### src/rtl/periodic_req_sched_if.sv
// Config and request handshake bundle for periodic_req_sched.
// The cfg_oneshot wire exists only when SCHED_ONESHOT_EN is defined.
interface periodic_req_sched_if #(
  parameter int unsigned NCH  = 4,
  parameter int unsigned PERW = 16
);
  localparam int unsigned CHW = $clog2(NCH);

  logic            cfg_we;
  logic [CHW-1:0]  cfg_ch;
  logic [PERW-1:0] cfg_period;
  logic            cfg_en;
`ifdef SCHED_ONESHOT_EN
  logic            cfg_oneshot;
`endif
  logic            req_valid;
  logic [CHW-1:0]  req_ch;
  logic            req_ready;

`ifdef SCHED_ONESHOT_EN
  modport master (
    input  cfg_we, cfg_ch, cfg_period, cfg_en, cfg_oneshot, req_ready,
    output req_valid, req_ch
  );
  modport slave (
    output cfg_we, cfg_ch, cfg_period, cfg_en, cfg_oneshot, req_ready,
    input  req_valid, req_ch
  );
`else
  modport master (
    input  cfg_we, cfg_ch, cfg_period, cfg_en, req_ready,
    output req_valid, req_ch
  );
  modport slave (
    output cfg_we, cfg_ch, cfg_period, cfg_en, req_ready,
    input  req_valid, req_ch
  );
`endif
endinterface

### src/rtl/periodic_req_sched.sv
// Periodic request scheduler: base-tick prescaler, NCH period counters, round-robin grant.
// Optional one-shot channels are enabled with the SCHED_ONESHOT_EN macro.
module periodic_req_sched_chk #(
  parameter int unsigned NCH = 4
) (
  input logic                    clk,
  input logic                    rst,
  input logic                    req_valid_i,
  input logic                    req_ready_i,
  input logic [$clog2(NCH)-1:0]  req_ch_i,
  input logic [NCH-1:0]          pending_i
);
  // A presented request holds until accepted and always names a pending channel.
  a_hold: assert property (@(posedge clk) disable iff (rst)
    (req_valid_i && !req_ready_i) |=> (req_valid_i && $stable(req_ch_i)));
  a_pend: assert property (@(posedge clk) disable iff (rst)
    req_valid_i |-> pending_i[req_ch_i]);
endmodule

module periodic_req_sched #(
  parameter int unsigned CLK_HZ  = 100000000,
  parameter int unsigned BASE_HZ = 1000,
  parameter int unsigned NCH     = 4,
  parameter int unsigned PERW    = 16
) (
  input  logic                  clk,
  input  logic                  rst,
  periodic_req_sched_if.master  bus,
  output logic                  base_tick_o,
  output logic [NCH-1:0]        pending_o,
  output logic [NCH-1:0]        overrun_o
);
  // DIV must be at least 2 so the tick is a true single-cycle pulse.
  localparam int unsigned DIV = CLK_HZ / BASE_HZ;
  localparam int unsigned PSW = (DIV > 1) ? $clog2(DIV) : 1;
  localparam int unsigned CHW = $clog2(NCH);
  localparam logic [PSW-1:0] PS_LAST = PSW'(DIV - 1);

  logic [PSW-1:0]  presc_q, presc_d;
  logic            base_tick_q, base_tick_d;
  logic [PERW-1:0] period_q [NCH];
  logic [PERW-1:0] period_d [NCH];
  logic [PERW-1:0] cnt_q [NCH];
  logic [PERW-1:0] cnt_d [NCH];
  logic [NCH-1:0]  en_q, en_d;
`ifdef SCHED_ONESHOT_EN
  logic [NCH-1:0]  oneshot_q, oneshot_d;
`endif
  logic [NCH-1:0]  pending_q, pending_d;
  logic [NCH-1:0]  overrun_q, overrun_d;
  logic            req_valid_q, req_valid_d;
  logic [CHW-1:0]  req_ch_q, req_ch_d;
  logic [CHW-1:0]  ptr_q, ptr_d;

  logic            hs_s;
  logic [NCH-1:0]  ack_s;
  logic [NCH-1:0]  cfg_hit_s;
  logic [NCH-1:0]  fire_s;
  logic [NCH-1:0]  cand_s;
  logic            found_s;
  logic [CHW-1:0]  pick_s;
  logic [CHW-1:0]  rr_idx_s;

  assign hs_s = req_valid_q && bus.req_ready;

  // Per-channel decode of config writes and of the channel being acknowledged.
  always_comb begin
    cfg_hit_s = {NCH{1'b0}};
    ack_s     = {NCH{1'b0}};
    for (int c = 0; c < NCH; c++) begin
      cfg_hit_s[c] = bus.cfg_we && (bus.cfg_ch == CHW'(c));
      ack_s[c]     = hs_s && (req_ch_q == CHW'(c));
    end
  end

  // Prescaler; the tick register is set for the cycle in which the count sits at DIV-1.
  always_comb begin
    if (presc_q == PS_LAST) begin
      presc_d = PSW'(0);
    end else begin
      presc_d = presc_q + PSW'(1);
    end
    base_tick_d = (presc_d == PS_LAST);
  end

  // Channel counters; a config write in a tick cycle wins and the tick is lost for that channel.
  always_comb begin
    period_d  = period_q;
    cnt_d     = cnt_q;
    en_d      = en_q;
    fire_s    = {NCH{1'b0}};
`ifdef SCHED_ONESHOT_EN
    oneshot_d = oneshot_q;
`endif
    for (int c = 0; c < NCH; c++) begin
      if (cfg_hit_s[c]) begin
        period_d[c] = bus.cfg_period;
        en_d[c]     = bus.cfg_en;
        cnt_d[c]    = (bus.cfg_period == PERW'(0)) ? PERW'(0) : bus.cfg_period - PERW'(1);
`ifdef SCHED_ONESHOT_EN
        oneshot_d[c] = bus.cfg_oneshot;
`endif
      end else if (base_tick_q && en_q[c] && (period_q[c] != PERW'(0))) begin
        if (cnt_q[c] == PERW'(0)) begin
          fire_s[c] = 1'b1;
          cnt_d[c]  = period_q[c] - PERW'(1);
`ifdef SCHED_ONESHOT_EN
          if (oneshot_q[c]) begin
            en_d[c] = 1'b0;
          end else begin
            en_d[c] = en_q[c];
          end
`endif
        end else begin
          cnt_d[c] = cnt_q[c] - PERW'(1);
        end
      end else begin
        cnt_d[c] = cnt_q[c];
      end
    end
  end

  // Pending and sticky overrun; a fire coinciding with its own acknowledge re-arms pending cleanly.
  always_comb begin
    pending_d = (pending_q & ~ack_s) | fire_s;
    overrun_d = overrun_q;
    for (int c = 0; c < NCH; c++) begin
      if (cfg_hit_s[c]) begin
        overrun_d[c] = 1'b0;
      end else if (fire_s[c] && pending_q[c] && !ack_s[c]) begin
        overrun_d[c] = 1'b1;
      end else begin
        overrun_d[c] = overrun_q[c];
      end
    end
  end

  // Round-robin search from the pointer; the channel acknowledged this cycle is excluded.
  always_comb begin
    cand_s   = pending_q & ~ack_s;
    found_s  = 1'b0;
    pick_s   = CHW'(0);
    rr_idx_s = CHW'(0);
    for (int unsigned i = 0; i < NCH; i++) begin
      rr_idx_s = CHW'((32'(ptr_q) + i) % NCH);
      if (!found_s && cand_s[rr_idx_s]) begin
        found_s = 1'b1;
        pick_s  = rr_idx_s;
      end else begin
        found_s = found_s;
      end
    end
  end

  // Grant register; a presented request is only replaced after its handshake.
  always_comb begin
    req_valid_d = req_valid_q;
    req_ch_d    = req_ch_q;
    ptr_d       = ptr_q;
    if (!req_valid_q || hs_s) begin
      if (found_s) begin
        req_valid_d = 1'b1;
        req_ch_d    = pick_s;
        ptr_d       = (32'(pick_s) == NCH - 1) ? CHW'(0) : pick_s + CHW'(1);
      end else begin
        req_valid_d = 1'b0;
      end
    end else begin
      req_valid_d = req_valid_q;
    end
  end

  // State registers with synchronous reset.
  always_ff @(posedge clk) begin
    if (rst) begin
      presc_q     <= PSW'(0);
      base_tick_q <= 1'b0;
      for (int c = 0; c < NCH; c++) begin
        period_q[c] <= PERW'(0);
        cnt_q[c]    <= PERW'(0);
      end
      en_q        <= {NCH{1'b0}};
`ifdef SCHED_ONESHOT_EN
      oneshot_q   <= {NCH{1'b0}};
`endif
      pending_q   <= {NCH{1'b0}};
      overrun_q   <= {NCH{1'b0}};
      req_valid_q <= 1'b0;
      req_ch_q    <= CHW'(0);
      ptr_q       <= CHW'(0);
    end else begin
      presc_q     <= presc_d;
      base_tick_q <= base_tick_d;
      for (int c = 0; c < NCH; c++) begin
        period_q[c] <= period_d[c];
        cnt_q[c]    <= cnt_d[c];
      end
      en_q        <= en_d;
`ifdef SCHED_ONESHOT_EN
      oneshot_q   <= oneshot_d;
`endif
      pending_q   <= pending_d;
      overrun_q   <= overrun_d;
      req_valid_q <= req_valid_d;
      req_ch_q    <= req_ch_d;
      ptr_q       <= ptr_d;
    end
  end

  assign base_tick_o   = base_tick_q;
  assign pending_o     = pending_q;
  assign overrun_o     = overrun_q;
  assign bus.req_valid = req_valid_q;
  assign bus.req_ch    = req_ch_q;

  periodic_req_sched_chk #(.NCH(NCH)) u_chk (
    .clk         (clk),
    .rst         (rst),
    .req_valid_i (req_valid_q),
    .req_ready_i (bus.req_ready),
    .req_ch_i    (req_ch_q),
    .pending_i   (pending_q)
  );
endmodule

### src/flat_wrapper.sv
// flat-port wrapper written by rule: the top's interface ports become plain ports
module periodic_req_sched_flat 
#(
  parameter int unsigned CLK_HZ  = 100000000,
  parameter int unsigned BASE_HZ = 1000,
  parameter int unsigned NCH     = 4,
  parameter int unsigned PERW    = 16
)
  (clk, rst, base_tick_o, pending_o, overrun_o, bus_cfg_we, bus_cfg_ch, bus_cfg_period, bus_cfg_en, bus_req_ready, bus_req_valid, bus_req_ch);
  periodic_req_sched_if #(.NCH(NCH), .PERW(PERW)) bus_i ();
  input  logic clk;
  input  logic rst;
  output logic base_tick_o;
  output logic [NCH-1:0] pending_o;
  output logic [NCH-1:0] overrun_o;
  input wire logic [$bits(bus_i.cfg_we)-1:0] bus_cfg_we;
  input wire logic [$bits(bus_i.cfg_ch)-1:0] bus_cfg_ch;
  input wire logic [$bits(bus_i.cfg_period)-1:0] bus_cfg_period;
  input wire logic [$bits(bus_i.cfg_en)-1:0] bus_cfg_en;
  input wire logic [$bits(bus_i.req_ready)-1:0] bus_req_ready;
  output wire logic [$bits(bus_i.req_valid)-1:0] bus_req_valid;
  output wire logic [$bits(bus_i.req_ch)-1:0] bus_req_ch;
  assign bus_i.cfg_we = bus_cfg_we;
  assign bus_i.cfg_ch = bus_cfg_ch;
  assign bus_i.cfg_period = bus_cfg_period;
  assign bus_i.cfg_en = bus_cfg_en;
  assign bus_i.req_ready = bus_req_ready;
  assign bus_req_valid = bus_i.req_valid;
  assign bus_req_ch = bus_i.req_ch;
  periodic_req_sched #(.CLK_HZ(CLK_HZ), .BASE_HZ(BASE_HZ), .NCH(NCH), .PERW(PERW)) u_core (.clk(clk), .rst(rst), .bus(bus_i), .base_tick_o(base_tick_o), .pending_o(pending_o), .overrun_o(overrun_o));
endmodule
### config.mk
export PLATFORM = ihp-sg13g2
export DESIGN_NAME = periodic_req_sched_flat
export DESIGN_NICKNAME = d
export VERILOG_FILES = /design/src/rtl/periodic_req_sched_if.sv /design/src/rtl/periodic_req_sched.sv /design/src/flat_wrapper.sv
export SDC_FILE = /design/constraint.sdc
export NUM_CORES = 1
export LEC_CHECK = 0
export BUFFER_PORTS_ARGS = -buffer_cell sg13g2_buf_2
export CORE_ASPECT_RATIO = 1.4
export CORE_UTILIZATION = 55
export DETAILED_ROUTE_END_ITERATION = 7
export PLACE_DENSITY_LB_ADDON = 0.15
export SLEW_MARGIN = 30
export SYNTH_ARGS = -nofsm -noshare
export SYNTH_HDL_FRONTEND = slang
export SYNTH_HIERARCHICAL = 1
export SYNTH_SLANG_ARGS = --single-unit
### constraint.sdc
create_clock -name clk -period 2.11 [get_ports clk]
set_input_delay 0.422 -clock clk [delete_from_list [all_inputs] [get_ports clk]]
set_output_delay 0.422 -clock clk [all_outputs]
set_load 0.05 [all_outputs]
==> impl_metrics.yaml, run 1 <==
sta:
  setup_viol: 0
  period_needed_ps: 1820
  skew_ps: 6.51
  max_freq_ghz: 0.549
  tightest_slew_ps: 502
  fin_tns_setup_ps: 0
  maxSlewViolCount: 0
  drv_fanout: 1
  hold_viol_final: 0
  rsz0062_at_grt: "no"
  fin_crit_sh_pct: 86.3
  relSlewSlack_pct: 80.0
detailed_routing:
  viasPerCell: 6.63
  routed_wl_um: 44000
  num_vias: 10500
  ant_nets: 0
  drt_iter0_drc: 992
  dr.pass1.iters: 7
  drc: 0
  wire_per_inst_um: 27.7
layout:
  drive_gt1_share_pct: 7.17
  synthToLayoutAreaGrowth_pct: 14.2
  final_nets: 1611
  nFillCells: 1821
  final_cells: 1589
  diodes: 0
placed_design:
  routabilityCongestion: 0.486
  dp_hpwl_um: 33200
  port_buffers: 34
  placed_cells: 1537
clock_network:
  cts_setup_buffers: 0
  cts_resized: 0
  cts-root-buf: "buf_8"
  h-tree-depth: 5
  tritoncts: "done"
  cts_made_buffers: 49
  holdBufCountCts: 0
  cts.reportedPaths.clkPinSlew_ps: 30
  clkLatencyLatePin_ps: 380
  clock_path_buffers: 3
  clock-sinks: 163
worst_setup_path:
  worst_ep_arrival_time_ps: 2060
  crit_family: "simple AND/OR/NAND/NOR gates"
  r2r-end: "u_core/cnt_q[8]$_SDFFE_PP0P_"
  critPathKind: "flip-flop to flip-flop"
  rr_worst_depth: 7
  cp_slowest_cell: "nor4_1"
  end_kind: "flip-flop"
  path_buf_inv: 0
  max_stage_delay_ps: 350
  worstPathRequired_ps: 2350
  timing.rr.start: "u_core/cnt_q[7]$_SDFFE_PP0P_"
  r2r_slack_ps: 290
  crit_chain: "nor4_1 > nand3_1 > o21ai_1 > or4_1 > nand3_1 > or4_1 > a21oi_1"
  start_kind: "flip-flop"
  cp_max_fo: 7
grt:
  grt.total_usage_pct: 12.1
  grt_max_degree: 17
  overflow: 0
  antenna_found_initial: 0
  grt_pass1_wl_um: 68000
  grt_pass1_vias: 9917
logic_synthesis:
  ys_types: 36
  ys.warnings.count: 4
  synth.cell_area_sq_mm: 0.0191
  synth-main-ff-cell: "dfrbpq_1"
  ys_ff_latch: 163
  syn_area_per_cell_sq_um: 14.2
  synth_area_leaders: "dfrbpq_1, nand2_1, a21oi_1"
  yosys.area.top_type_share_pct: 41.8
  synth_top_area_cell: "dfrbpq_1"
  syn-instance-count: 1349
  yosysSeqAreaShare_pct: 41.8
floorplan:
  n_tap_cell: 0
  die_x_um: 192
  start_util_pct: 56.5
  io_pins: 35
  rows: 57
  die_y_um: 255
  die-area_sq_mm: 0.0492
  coreArea_sq_mm: 0.0338
pwr:
  switchingPower_mw: 1.72
  leakagePower_nw: 843
  p_int_mw: 6.84
  p_comb_share_pct: 10.3
  p_per_area_mw_per_mm2: 393
  seq_power_share_pct: 51.0
  max-vdd-ir-drop_v: 0.00708
  swShare_pct: 20.0
  p_clk_share_pct: 38.6
min_path:
  min_from: "bus_cfg_period[2]"
  holdPathStages: 3
  min_to: "u_core/period_q[2]$_SDFFE_PP0P_"
  hold_path_class: "input pin to flip-flop"
run_status:
  violations: "fanout limit"
  outcome: "complete, but fails checks"
job:
  maxCapViolations: 0
cell usage after synthesis, types with 9 or more instances:
cell type / n
a21o_1: 25
a21oi_1: 163
a221oi_1: 20
a22oi_1: 27
and2_1: 31
and3_1: 16
buf_1: 77
buf_2: 26
buf_4: 13
dfrbpq_1: 163
inv_1: 39
nand2_1: 220
nand2b_1: 23
nand3_1: 57
nand3b_1: 9
nand4_1: 18
nor2_1: 88
nor2b_1: 15
nor3_1: 53
nor4_1: 35
nor4_2: 10
o21ai_1: 105
or2_1: 24
or4_1: 11
xnor2_1: 16
xor2_1: 18
placed cells by master (no fill, tap or decap), types with 6 or more instances in the layout:
cell and instances:
a21o_1 25, or4_1 11, nor2_1 88, mux2_1 8
and3_1 16, xor2_1 18, tiehi 163, nor4_1 35
and4_1 6, and2_1 31, buf_8 34, nor2_2 6
inv_1 42, or2_1 24, a22oi_1 27, nand3_1 57
nor2b_1 15, buf_16 16, nor3_1 53, a21oi_1 163
nand2_1 220, xnor2_1 16, nand2b_1 23, or3_1 8
a221oi_1 20, dfrbpq_1 163, nor4_2 10, nor3_2 6
nand3b_1 9, buf_2 37, buf_1 111, nand4_1 18
o21ai_1 105
cell families (layout without fill, tap and decap cells):
| kind of cell | count (synthesis) | count (layout) | share of synthesized area [%] |
|---|---|---|---|
| other cells | 1 | 163 | 0.0380 |
| buf+inv | 162 | 240 | 7.13 |
| flops | 163 | 163 | 41.8 |
| xor+xnor | 34 | 34 | 2.58 |
| simple gates | 639 | 639 | 30.1 |
| compound gates | 342 | 342 | 17.6 |
| mux | 8 | 8 | 0.760 |
per-stage QoR:
| step | hold slack [ps] | worst slack, ps | power [mW] | cell area, sq um | util [%] |
|---|---|---|---|---|---|
| 2_1_floorplan | 278 | 452 | 5.07 | 20300 | - |
| 3_3_place_gp | 281 | 170 | 5.25 | 20300 | 60.0 |
| 3_5_place_dp | 286 | 124 | 5.26 | 20300 | 60.0 |
| 4_1_cts | 253 | 337 | 8.55 | 21800 | 64.5 |
| 5_1_grt | 258 | 114 | 8.82 | 21800 | 64.5 |
| 6_report | 269 | 288 | 8.56 | 21800 | 64.5 |
worst register-to-register path: cells and delay by family, from the launching register on:
family / cells / stage delay, ps
AND/OR/NAND/NOR: 5 / 1040
flip-flops: 1 / 220
AO/OA/AOI/OAI: 2 / 420
cell type report:
| class | instances | area, sq um | area share [%] |
|---|---|---|---|
| Clock buffer | 49 | 1500 | 6.90 |
| Tie cell | 163 | 1180 | 5.42 |
| Inverter | 39 | 212 | 0.973 |
| Sequential cell | 163 | 7990 | 36.6 |
| Timing Repair Buffer | 149 | 1160 | 5.34 |
| Clock inverter | 3 | 16.3 | 0.0749 |
| Multi-Input combinational cell | 1023 | 9740 | 44.7 |
worst max-delay path by stage:
stage / to / slack, ps / depth (start not counted) / startpoint
finish: u_core/cnt_q[8]$_SDFFE_PP0P_ / 290 / 7 / u_core/cnt_q[7]$_SDFFE_PP0P_
global route: u_core/cnt_q[8]$_SDFFE_PP0P_ / 110 / 7 / u_core/cnt_q[7]$_SDFFE_PP0P_
CTS: u_core/cnt_q[8]$_SDFFE_PP0P_ / 340 / 7 / u_core/cnt_q[7]$_SDFFE_PP0P_
detailed placement: u_core/cnt_q[39]$_SDFFE_PP0P_ / 120 / 9 / bus_cfg_period[2]
global placement: u_core/cnt_q[62]$_SDFFE_PP0P_ / 170 / 9 / bus_cfg_period[7]
floorplan: u_core/cnt_q[25]$_SDFFE_PP0P_ / 450 / 9 / bus_cfg_period[0]
power by group through the flow:
| stage | clock network (mW) | registers, mW | logic, mW |
|---|---|---|---|
| 2_1_floorplan | 0 | 4.37 | 0.696 |
| 3_3_place_gp | 0 | 4.40 | 0.847 |
| 3_5_place_dp | 0 | 4.40 | 0.855 |
| 4_1_cts | 3.32 | 4.37 | 0.861 |
| 5_1_grt | 3.46 | 4.38 | 0.977 |
| 6_report | 3.31 | 4.37 | 0.884 |
state kept, by name, indices dropped and copies added, names as in the netlist:
name / flops
u_core/overrun_o: 4
u_core/en_q: 4
u_core/bus.req_ch: 2
u_core/ptr_q: 2
u_core/period_q: 64
u_core/cnt_q: 64
u_core/bus.req_valid: 1
u_core/base_tick_o: 1
u_core/presc_q: 17
u_core/pending_o: 4
metal layers:
layer   GRT usage, %  vias to the layer above  routed length [um]
Metal2          32.1                     4877               22500
Metal5             0                        -                  47
Metal1             -                     5129                   -
Metal3          17.1                      525               17500
Metal4         0.648                        3                3870
Note: power is estimated with default switching activity, not from simulation.
==> run 2: changes to the inputs <==
--- a/config.mk
+++ b/config.mk
@@ -7,8 +7,9 @@
 export LEC_CHECK = 0
 export BUFFER_PORTS_ARGS = -buffer_cell sg13g2_buf_2
 export CORE_ASPECT_RATIO = 1.4
-export CORE_UTILIZATION = 55
+export CORE_UTILIZATION = 61
 export DETAILED_ROUTE_END_ITERATION = 7
+export MAX_ROUTING_LAYER = Metal4
 export PLACE_DENSITY_LB_ADDON = 0.15
 export SLEW_MARGIN = 30
 export SYNTH_ARGS = -nofsm -noshare
==> run 2 against run 1 <==
The flow still finishes with violations (fanout limit). Combinational power is essentially flat. Clock skew is essentially flat. Design area is essentially flat. Critical path type unchanged.
==> impl_metrics.yaml, run 2 (synthesis results as in run 1) <==
run_status:
  outcome: "complete, but fails checks"
  violations: "fanout limit"
floorplan:
  io_pins: 35
  die_y_um: 244
  die-area_sq_mm: 0.0451
  start_util_pct: 61.7
  coreArea_sq_mm: 0.0309
  rows: 55
  die_x_um: 185
  n_tap_cell: 0
placed_design:
  place_worst_setup_slack_ps: 82.2
  port_buffers: 34
  placed_area_sq_mm: 0.0203
  dp_hpwl_um: 33400
  placed_cells: 1537
  routabilityCongestion: 0.644
worst_setup_path:
  worst_ep_arrival_time_ps: 2090
  start_kind: "flip-flop"
  end_kind: "flip-flop"
  critPathKind: "flip-flop to flip-flop"
  cp_max_fo: 7
  worstPathRequired_ps: 2340
clock_network:
  cts_made_buffers: 49
  cts_resized: 0
  cts_setup_buffers: 0
  cts-root-buf: "buf_8"
  holdBufCountCts: 0
  cts.reportedPaths.clkPinSlew_ps: 30
  clkLatencyLatePin_ps: 380
  h-tree-depth: 5
  clock_path_buffers: 3
  clock-sinks: 163
  tritoncts: "done"
grt:
  grt_max_degree: 17
  overflow: 0
  grt_pass1_wl_um: 67800
  grt.total_usage_pct: 18.4
  grt_pass1_vias: 9820
  antenna_found_initial: 0
min_path:
  hold_path_class: "input pin to flip-flop"
sta:
  setup_viol: 0
  tightest_slew_ps: 453
  skew_ps: 6.89
  hold_viol_final: 0
  relSlewSlack_pct: 81.9
  rsz0062_at_grt: "no"
  drv_fanout: 1
  setup_slack_ps: 251
  fin_tns_setup_ps: 0
  max_freq_ghz: 0.538
  fin_crit_sh_pct: 88.1
  maxSlewViolCount: 0
  period_needed_ps: 1860
pwr:
  p_total_mw: 8.58
  p_clk_share_pct: 38.7
  switchingPower_mw: 1.74
  swShare_pct: 20.2
  p_int_mw: 6.84
  seq_power_share_pct: 51.0
  p_per_area_mw_per_mm2: 393
  max-vdd-ir-drop_v: 0.0118
  leakagePower_nw: 680
  p_comb_share_pct: 10.3
job:
  maxCapViolations: 0
detailed_routing:
  ant_nets: 0
  num_vias: 10600
  drc: 0
  routed_wl_um: 44300
  wire_per_inst_um: 27.9
  drt_iter0_drc: 938
  viasPerCell: 6.64
  dr.pass1.iters: 5
layout:
  nFillCells: 1515
  synthToLayoutAreaGrowth_pct: 14.3
  diodes: 0
  most-common-layout-cells: "nand2_1, a21oi_1, dfrbpq_1, tiehi, buf_1"
  final_cells: 1589
  final_cell_area_sq_mm: 0.0218
  drive_gt1_share_pct: 7.30
  final_nets: 1611
  final_common_cell: "nand2_1"
  top_regs: "u_core/cnt_q (64), u_core/period_q (64), u_core/presc_q (17)"
[run 2: changes by cell type in the layout (fill, tap and decap cells not counted)]
cell	delta
buf_4	+1
buf_1	-2
buf_2	+1
[run 2: layout make-up]
type	count	area (sq um)	area share (%)
Tie cell	163	1180	5.42
Clock buffer	49	1500	6.89
Clock inverter	3	16.3	0.0749
Multi-Input combinational cell	1023	9740	44.7
Timing Repair Buffer	149	1170	5.38
Sequential cell	163	7990	36.6
Inverter	39	212	0.973
[run 2: critical path, stage by stage, from the launching register on]
cell	delay (ps)
dfrbpq_1	230
nor4_1	350
nand3_1	230
o21ai_1	350
nor3_1	180
o21ai_1	150
o21ai_1	100
a221oi_1	130
[run 2: per-layer routing]
| metal | vias to the layer above | GRT usage, % | routed length, um |
|---|---|---|---|
| Metal5 | - | - | 0 |
| Metal4 | 0 | 2.05 | 5030 |
| Metal3 | 604 | 17.9 | 17000 |
| Metal2 | 4820 | 35.4 | 22300 |
| Metal1 | 5134 | - | - |
[run 2: stage by stage]
stage	util [%]	hold slack, ps
after floorplan	-	278
after global placement	65.6	278
after detailed placement	65.6	284
after CTS	70.5	251
after global routing	70.5	252
final	70.5	271
[run 2: power by group through the flow]
stage | sequential (mW) | combinational [mW] | clock, mW
after global placement | 4.40 | 0.842 | 0
final | 4.37 | 0.884 | 3.32
after global routing | 4.38 | 0.969 | 3.47
after floorplan | 4.37 | 0.696 | 0
after CTS | 4.37 | 0.862 | 3.33
after detailed placement | 4.40 | 0.856 | 0
[run 2: final timing paths]
path / from / endpoint / slack [ps] / cells after the start
max: u_core/cnt_q[7]$_SDFFE_PP0P_ / u_core/cnt_q[9]$_SDFFE_PP0P_ / 250 / 7
min: rst / u_core/period_q[47]$_SDFFE_PP0P_ / 270 / 2
max reg2reg: u_core/cnt_q[7]$_SDFFE_PP0P_ / u_core/cnt_q[9]$_SDFFE_PP0P_ / 250 / 7
min reg2reg: u_core/overrun_o[3]$_SDFFE_PP0P_ / u_core/overrun_o[3]$_SDFFE_PP0P_ / 290 / 2
